===== config.mk =====
export PLATFORM = ihp-sg13g2
export DESIGN_NAME = census_disp_feeder_flat
export DESIGN_NICKNAME = d
export VERILOG_FILES = /design/src/rtl/census_disp_feeder_if.sv /design/src/rtl/census_disp_feeder.sv /design/src/flat_wrapper.sv
export SDC_FILE = /design/constraint.sdc
export NUM_CORES = 2
export LEC_CHECK = 0
export ABC_AREA = 1
export BUFFER_PORTS_ARGS = -buffer_cell sg13g2_buf_2
export CORE_MARGIN = 20
export CORE_UTILIZATION = 50
export CTS_CLUSTER_DIAMETER = 150
export CTS_CLUSTER_SIZE = 8
export DETAILED_ROUTE_END_ITERATION = 12
export PLACE_DENSITY = 0.78
export SLEW_MARGIN = 20
export SYNTH_ARGS = -nofsm -noshare
export SYNTH_HDL_FRONTEND = slang
export SYNTH_SLANG_ARGS = --single-unit

===== constraint.sdc =====
create_clock -name clk -period 19.6 [get_ports clk]
set_input_delay 3.92 -clock clk [delete_from_list [all_inputs] [get_ports clk]]
set_output_delay 3.92 -clock clk [all_outputs]
set_load 0.01 [all_outputs]

===== src/rtl/census_disp_feeder_if.sv =====
// Census pair stream in, pixel/window stream out, between the census stage and the SGM core.
interface census_disp_feeder_if #(
    parameter int censusVecW = 24,
    parameter int dispLevel  = 32,
    parameter int ImageW     = 640,
    parameter int ImageH     = 480
);
    logic                            in_valid;
    logic                            in_sof;
    logic [censusVecW-1:0]           in_censusL;
    logic [censusVecW-1:0]           in_censusR;
    logic                            out_valid;
    logic [censusVecW-1:0]           PixData;
    logic [censusVecW*dispLevel-1:0] LineData;
    logic                            IsOnEdge;
    logic [$clog2(ImageW)-1:0]       col;
    logic [$clog2(ImageH)-1:0]       row;
    logic                            frame_done;
    logic                            sof_err;

    modport master (
        output in_valid, in_sof, in_censusL, in_censusR,
        input  out_valid, PixData, LineData, IsOnEdge, col, row, frame_done, sof_err
    );
    modport slave (
        input  in_valid, in_sof, in_censusL, in_censusR,
        output out_valid, PixData, LineData, IsOnEdge, col, row, frame_done, sof_err
    );
endinterface


===== src/rtl/census_disp_feeder.sv =====
// Sliding window of right census vectors feeding the SGM cost stage, one pixel per accept.
// Optional CENSUS_FEEDER_LINECLR_EN: zero carried slots when a line starts.
module census_disp_feeder #(
    parameter int censusVecW   = 24,
    parameter int dispLevel    = 32,
    parameter int ImageW       = 640,
    parameter int ImageH       = 480,
    parameter int CensusMargin = 2
) (
    input  logic                 clk,
    input  logic                 rst,
    input  logic                 en,
    census_disp_feeder_if.slave  bus
);
    localparam int CW = $clog2(ImageW);
    localparam int RW = $clog2(ImageH);

    logic [CW-1:0] r_ncol;
    logic [RW-1:0] r_nrow;
    logic [dispLevel-1:0][censusVecW-1:0] r_win;
    logic [censusVecW-1:0] r_pix;
    logic [CW-1:0]         r_col;
    logic [RW-1:0]         r_row;
    logic                  r_out_valid, r_edge, r_fd, r_err;

    logic          w_acc, w_col_last, w_row_last, w_edge;
    logic [CW-1:0] w_col;
    logic [RW-1:0] w_row;
    logic [dispLevel-1:0][censusVecW-1:0] w_win_nxt;

    assign w_acc      = en & bus.in_valid;
    // in_sof overrides the running position so a resync always lands on (0,0)
    assign w_col      = bus.in_sof ? '0 : r_ncol;
    assign w_row      = bus.in_sof ? '0 : r_nrow;
    assign w_col_last = (w_col == CW'(ImageW-1));
    assign w_row_last = (w_row == RW'(ImageH-1));

    assign w_edge = (int'(w_col) <  dispLevel-1)           ||
                    (int'(w_col) <  CensusMargin)          ||
                    (int'(w_col) >= ImageW-CensusMargin)   ||
                    (int'(w_row) <  CensusMargin)          ||
                    (int'(w_row) >= ImageH-CensusMargin);

    always_comb begin
        w_win_nxt    = r_win;
        w_win_nxt[0] = bus.in_censusR;
        for (int d = 1; d < dispLevel; d++) begin
`ifdef CENSUS_FEEDER_LINECLR_EN
            w_win_nxt[d] = (w_col == '0) ? '0 : r_win[d-1];
`else
            w_win_nxt[d] = r_win[d-1];
`endif
        end
    end

    always_ff @(posedge clk or posedge rst) begin
        if (rst) begin
            r_ncol      <= '0;
            r_nrow      <= '0;
            r_win       <= '0;
            r_pix       <= '0;
            r_col       <= '0;
            r_row       <= '0;
            r_out_valid <= 1'b0;
            r_edge      <= 1'b0;
            r_fd        <= 1'b0;
            r_err       <= 1'b0;
        end else if (en) begin
            r_out_valid <= w_acc;
            r_fd        <= w_acc & w_col_last & w_row_last;
            if (w_acc) begin
                r_win  <= w_win_nxt;
                r_pix  <= bus.in_censusL;
                r_col  <= w_col;
                r_row  <= w_row;
                r_edge <= w_edge;
                r_ncol <= w_col_last ? '0 : w_col + 1'b1;
                if (w_col_last) r_nrow <= w_row_last ? '0 : w_row + 1'b1;
                else            r_nrow <= w_row;
                if (bus.in_sof && (r_ncol != '0 || r_nrow != '0)) r_err <= 1'b1;
            end
        end
    end

    assign bus.out_valid  = r_out_valid;
    assign bus.PixData    = r_pix;
    assign bus.LineData   = r_win;
    assign bus.IsOnEdge   = r_edge;
    assign bus.col        = r_col;
    assign bus.row        = r_row;
    assign bus.frame_done = r_fd;
    assign bus.sof_err    = r_err;
endmodule

===== src/flat_wrapper.sv =====
// flat-port wrapper written by rule: the top's interface ports become plain ports
module census_disp_feeder_flat 
#(
    parameter int censusVecW   = 24,
    parameter int dispLevel    = 32,
    parameter int ImageW       = 640,
    parameter int ImageH       = 480,
    parameter int CensusMargin = 2
)
  (clk, rst, en, bus_in_valid, bus_in_sof, bus_in_censusL, bus_in_censusR, bus_out_valid, bus_PixData, bus_LineData, bus_IsOnEdge, bus_col, bus_row, bus_frame_done, bus_sof_err);
  census_disp_feeder_if #(.censusVecW(censusVecW), .dispLevel(dispLevel), .ImageW(ImageW), .ImageH(ImageH)) bus_i ();
  input  logic clk;
  input  logic rst;
  input  logic en;
  input wire logic [$bits(bus_i.in_valid)-1:0] bus_in_valid;
  input wire logic [$bits(bus_i.in_sof)-1:0] bus_in_sof;
  input wire logic [$bits(bus_i.in_censusL)-1:0] bus_in_censusL;
  input wire logic [$bits(bus_i.in_censusR)-1:0] bus_in_censusR;
  output wire logic [$bits(bus_i.out_valid)-1:0] bus_out_valid;
  output wire logic [$bits(bus_i.PixData)-1:0] bus_PixData;
  output wire logic [$bits(bus_i.LineData)-1:0] bus_LineData;
  output wire logic [$bits(bus_i.IsOnEdge)-1:0] bus_IsOnEdge;
  output wire logic [$bits(bus_i.col)-1:0] bus_col;
  output wire logic [$bits(bus_i.row)-1:0] bus_row;
  output wire logic [$bits(bus_i.frame_done)-1:0] bus_frame_done;
  output wire logic [$bits(bus_i.sof_err)-1:0] bus_sof_err;
  assign bus_i.in_valid = bus_in_valid;
  assign bus_i.in_sof = bus_in_sof;
  assign bus_i.in_censusL = bus_in_censusL;
  assign bus_i.in_censusR = bus_in_censusR;
  assign bus_out_valid = bus_i.out_valid;
  assign bus_PixData = bus_i.PixData;
  assign bus_LineData = bus_i.LineData;
  assign bus_IsOnEdge = bus_i.IsOnEdge;
  assign bus_col = bus_i.col;
  assign bus_row = bus_i.row;
  assign bus_frame_done = bus_i.frame_done;
  assign bus_sof_err = bus_i.sof_err;
  census_disp_feeder #(.censusVecW(censusVecW), .dispLevel(dispLevel), .ImageW(ImageW), .ImageH(ImageH), .CensusMargin(CensusMargin)) u_core (.clk(clk), .rst(rst), .en(en), .bus(bus_i));
endmodule

### Word level (Yosys, flattened, before mapping)

Index checks and enable logic that the tools add are counted.

* register bits: 834
* input port bits: 53

* reduce and logical (&&, ||, !) cells: 10
* $add $sub $neg: 2
* bitwise gates (word level): 3
* multiplexer cells: 5
* equality and inequality tests: 2
* magnitude comparators: 5

Operator list (count)
* 9-bit two-way mux: 3
* 10-bit two-way mux: 2
* 10-bit by 1-bit adder with 10-bit output (second input constant): 1
* 10-bit equality test (second input constant): 1
* 10-bit greater-or-equal comparator (second input constant): 1
* 10-bit by 2-bit < comparator with 1-bit output (second input constant): 1
* 10-bit by 5-bit < comparator with 1-bit output (second input constant): 1
* 10-bit nonzero test: 1
* 9-bit by 1-bit adder with 9-bit output (second input constant): 1
* 9-bit equality test (second input constant): 1
* 9-bit greater-or-equal comparator (second input constant): 1
* 9-bit by 2-bit < comparator with 1-bit output (second input constant): 1
* 9-bit nonzero test: 1
* 1-bit logical OR: 5
* 1-bit AND: 3
* 3-bit AND reduction: 1
* 2-bit AND reduction: 1
* 1-bit logical AND: 1

### Logic depth before layout (Yosys ltp)

* depth in word-level cells: 6
* mapped depth: 13

### Worst setup path before layout

Ideal clock, no wire load.

* path kind: input to register
* from: in bus_in_sof
* to: reg u_core.r_nrow[4]
* arrival: 4.788 ns
* required time: 19.480 ns
* stages: 13
* buffers on the path: 3
* path slack: 14.692 ns
* cell sequence: buf_16 inv_16 nand2_2 nor2_2 nand2_2 nor3_2 buf_8 nand3_1 buf_4 nand2b_2 nor2_2 nor2_1 nor2_1

* longest elaborated chain between the ends: 4

RTL lines
* start: declaration: RTL line flat_wrapper.sv:16 `input wire logic [$bits(bus_i.in_sof)-1:0] bus_in_sof;`
* 9-bit two-way mux: RTL line census_disp_feeder.sv:34 `assign w_row = bus.in_sof ? '0 : r_nrow;`
* 9-bit by 1-bit adder with 9-bit output or 9-bit equality test (tied branches): RTL line census_disp_feeder.sv:78, census_disp_feeder.sv:36
* 9-bit two-way mux: RTL line census_disp_feeder.sv:78 `if (w_col_last) r_nrow <= w_row_last ? '0 : w_row + 1'b1;`
* 9-bit two-way mux (*): RTL line census_disp_feeder.sv:78
* end signal: assignment: RTL line census_disp_feeder.sv:78
* end signal: assignment: RTL line census_disp_feeder.sv:79 `else r_nrow <= w_row;`
* end: declaration: RTL line census_disp_feeder.sv:19 `logic [RW-1:0] r_nrow;`

Mark *: on every way between the ends. The rest lies on a longest branch, timed or not.
A chain may end at the register's enable or synchronous reset.

### Worst setup path after layout

* from: in en
* to: reg u_core.r_win, in the netlist u_core.bus.LineData[252]

* longest elaborated chain between the ends: 2

RTL lines
* start: declaration: RTL line flat_wrapper.sv:14 `input logic en;`
* 1-bit AND: RTL line census_disp_feeder.sv:31 `assign w_acc = en & bus.in_valid;`
* 2-bit AND reduction (no source line) (*)
* end signal: assignment: RTL line census_disp_feeder.sv:72 `r_win <= w_win_nxt;`
* end: declaration: RTL line census_disp_feeder.sv:20 `logic [dispLevel-1:0][censusVecW-1:0] r_win;`

Marks and branches as above.

==> metrics.md <==
| Metric | Value |
|---|---|
| Share of the yosys chip area belonging to registers | `0.691` |
| Fraction of layout cells with a size suffix above 1 | `0.235` |
| Die ar. | `~150000 um2` |
| Net Sw Frac | `0.212` |
| Max Clock Skew | `around 0.027 ns` |
| H-tree levels | `4` |
| Post-DP HPWL | `between 100000 and 150000 um` |
| Clock insertion delay at the later pin of the skew report | `0.37 ns` |
| Number of max-slew violations in the final report | `0` |
| Worst setup path class | `in2reg` |
| Maximum cell stage delay along the critical path | `between 0.2 and 0.25 ns` |
| Worst hold slack | `around 0.28 ns` |
| Count of nets left with antenna violations after detail routing | `0` |
| Delay-heaviest family, CP | `buffers and inverters` |
| Initial standard-cell utilization of the core | `0.506` |
| Count of boundary I/O pins | `between 800 and 900` |
| Cell occurring most often along the worst timing path | `buf_1` |
| Violation count after the first detailed-route iteration | `between 1500 and 2000` |
| Number of vias per cell after detailed routing | `6.00` |
| Final layout net count | `~4400` |
| Largest fanout on the critical path | `8` |
| Worst min-delay path class | `reg2reg` |
| Number of buffers inserted by port buffering | `867` |
| WP data arrival | `between 6 and 7 ns` |
| Sum of buffers and inverters on the critical path | `11` |
| Metal2 global-route usage | `0.293` |
| # Post-CTS Setup Buffers | `0` |
| Signed area change from the synthesized netlist to the final layout | `25.7%` |
| Max-fanout violation count | `1` |
| Max_slew headroom | `0.867` |
| Count of yosys warnings during synthesis | `1` |
| Setup total negative slack | `0 ns` |
| DP Area | `~68000 um2` |
| Internal portion of total power | `just under 4 mW` |
| Clk Tree Root Cell | `buf_16` |
| Total clock buffers created by CTS | `122` |
| Wire length of the first global-routing pass | `between 200000 and 250000 um` |
| Vias in the first global route | `~26000` |
| Startpoint class of the critical path | `input port` |
| Count of hold buffers inserted by post-cts repair | `0` |
| Proportion of power drawn by flip-flops and latches | `0.578` |
| Flip-flop and latch count after synthesis | `between 800 and 900` |
| Buffer depth of the longest clock path | `3` |
| Final setup violating endpoints | `0` |
| Period utilisation layout | `0.301` |
| Post-Synthesis Cells | `roughly 3100` |
| Well-Tap Cells | `0` |
| Type of destination of the critical path | `flip-flop` |
| Power per unit of standard cell area | `around 66 nW/um2` |
| Height of the die | `between 300 and 400 um` |
| Global-route congestion overflow total | `0` |
| Routed wire length | `roughly 150000 um` |
| Final routed DRC violation total | `0` |
| DR WL/cell | `around 34 um` |
| Max Cap Viol | `0` |
| Metal3 GRT Util | `0.213` |
| Antenna diode instance count | `0` |
| Vias after detailed routing | `26000` |
| Hold Vio Cnt, Final | `0` |
| Gate power share | `0.128` |
| Post-cts resize count | `0` |
| GP Congestion | `0.666` |
| Most used routing layer | `Metal2` |
| Std-Cell Rows | `90` |
| Maximum number of pins on one net before global-route repair | `17` |
| Setup repair after global routing missed its margin | `false` |
| Global routing usage on Metal4 | `0.00250` |
| Overall fraction of global-route tracks in use | `0.125` |
| TritonCTS clock tree | `done` |
| Failing checks | `max-fanout violations` |
| Switching power | `between 1 and 1.5 mW` |
| Post-synth design cell area | `slightly below 60000 um2` |
| Leakage dissipation | `between 3000 and 4000 nW` |
| Clock transition at the register clock pins on the worst setup and hold paths after CTS | `approximately 0.020 ns` |
| Clock network fraction of total power | `0.294` |
| Data required time at the worst endpoint | `about 20 ns` |
| Chip width | `384 um` |
| Sequence of cells on the critical path | `buf_2 > nand2_1 > buf_1 > buf_1 > buf_1 > buf_1 > buf_1 > buf_1 > buf_1 > buf_1 > buf_1 > buf_1 > mux2_1` |
| Detailed-routing iteration count for the pre-antenna-repair pass | `5` |
| Worst vdd rail ir drop | `1.52 mV` |
| Highest achievable clock rate | `170 MHz` |
| Number of distinct library cells after synthesis | `27` |
| Number of antenna violations at the first check in global routing | `0` |
| Actual slew at the worst max-slew pin | `~0.33 ns` |
| Number of clock sinks | `around 830` |
| Mean cell area of the mapped netlist | `18.9 um2` |
| Outcome | `finished, violations left` |
| Synthesized Nets | `~3200` |
| Post-route cell area | `between 70000 and 80000 um2` |
| Area of the core | `roughly 120000 um2` |
| Minimum clock period after layout | `around 5.9 ns` |
| Slowest stage cell on the critical path | `buf_1` |
through the flow:
step | power, mW | instances | setup slack (ns) | utilization
detailed placement | 3.49 | 4205 | 13.36 | 0.586
global route | 5.07 | 4336 | 13.64 | 0.636
floorplan | 3.19 | 3124 | 1.50 | -
CTS | 4.93 | 4336 | 13.75 | 0.636
global placement | 3.47 | 4205 | 13.46 | 0.586
finish | 4.94 | 4336 | 13.71 | 0.636
kinds of logic (layout without fill, tap and decap cells):
family          count (synthesis)  count (layout)  synth area share
compound gates                778             778             0.120
mux                            60              60            0.0184
buf+inv                       590            1802            0.0625
xor+xnor                        3               3          0.000736
flops                         834             834             0.691
simple gates                  859             859             0.108
power groups by stage:
| stage | Sequential [mW] | Combinational [mW] | Clock (mW) |
|---|---|---|---|
| after floorplan | 2.99 | 0.203 | 0 |
| after global placement | 2.86 | 0.612 | 0 |
| after detailed placement | 2.86 | 0.628 | 0 |
| after CTS | 2.85 | 0.634 | 1.45 |
| after global routing | 2.87 | 0.687 | 1.51 |
| final | 2.85 | 0.632 | 1.45 |
metal layers:
layer   vias up  wire [um]  share of wire
Metal1    13100          -              -
Metal4        8       4030          0.027
Metal3      570      70500           0.48
Metal5        -        230         0.0016
Metal2    12300      72800           0.49
synth_stat cells:
library cell / instances / area share
nand3_1: 15 / 0.0023
nor2_2: 6 / 0.0011
nand3b_1: 1 / 0.00021
nand4_1: 3 / 0.00055
nand2_1: 416 / 0.051
o21ai_1: 399 / 0.061
nor3_2: 2 / 0.00055
buf_2: 27 / 0.0041
buf_16: 1 / 0.00077
a21oi_1: 374 / 0.057
mux2_1: 60 / 0.018
nor2_1: 389 / 0.048
nand2b_1: 2 / 0.00031
nor3_1: 10 / 0.0015
buf_1: 157 / 0.019
inv_1: 401 / 0.037
nand2b_2: 1 / 0.00025
xnor2_1: 3 / 0.00074
nor4_1: 3 / 0.00055
buf_4: 2 / 0.00049
buf_8: 1 / 0.00040
inv_16: 1 / 0.00058
dfrbpq_1: 834 / 0.69
nand2_2: 10 / 0.0018
a22oi_1: 1 / 0.00018
nor2b_2: 1 / 0.00021
a21o_1: 4 / 0.00086
layout make-up:
type                            instances  area (um2)
Fill cell                            5404       42600
Clock inverter                          1        5.44
Clock buffer                          130        5900
Sequential cell                       834       40900
Timing Repair Buffer                 1269       10800
Multi-Input combinational cell       1700       14600
Inverter                              402        2220
cell usage in the layout, fill, tap and decap left out:
cell / instances
nand2b_1: 2
a21o_1: 4
nor2_1: 389
nor2_2: 6
nor3_2: 2
dfrbpq_1: 834
nand2b_2: 1
inv_1: 402
o21ai_1: 399
buf_1: 402
buf_16: 130
a21oi_1: 374
buf_2: 867
a22oi_1: 1
mux2_1: 60
nand4_1: 3
nand2_2: 10
xnor2_1: 3
nand3b_1: 1
nand3_1: 15
nor4_1: 3
nand2_1: 416
nor2b_2: 1
inv_16: 1
nor3_1: 10
final timing paths:
| path | slack [ns] | from | to | depth (start not counted) |
|---|---|---|---|---|
| hold reg to reg | 0.28 | u_core.bus.sof_err | u_core.bus.sof_err | 1 |
| min in group asynchronous | 4.02 | rst | u_core.bus.LineData[62] | 3 |
| max in group asynchronous | 13.87 | rst | u_core.bus.LineData[765] | 10 |
| setup / recovery | 13.71 | en | u_core.bus.LineData[252] | 13 |
| setup reg to reg | 18.08 | u_core.r_ncol[9] | u_core.bus.frame_done | 8 |
| hold / removal | 0.28 | u_core.bus.sof_err | u_core.bus.sof_err | 1 |
state kept, by name (all words and copies together) (netlist names):
signal,count
u_core.bus.IsOnEdge,1
u_core.bus.out_valid,1
u_core.bus.row,9
u_core.bus.col,10
u_core.r_nrow,9
u_core.r_ncol,10
u_core.bus.PixData,24
u_core.bus.LineData,768
u_core.bus.frame_done,1
u_core.bus.sof_err,1
Note: power is estimated with default switching activity, not from simulation.
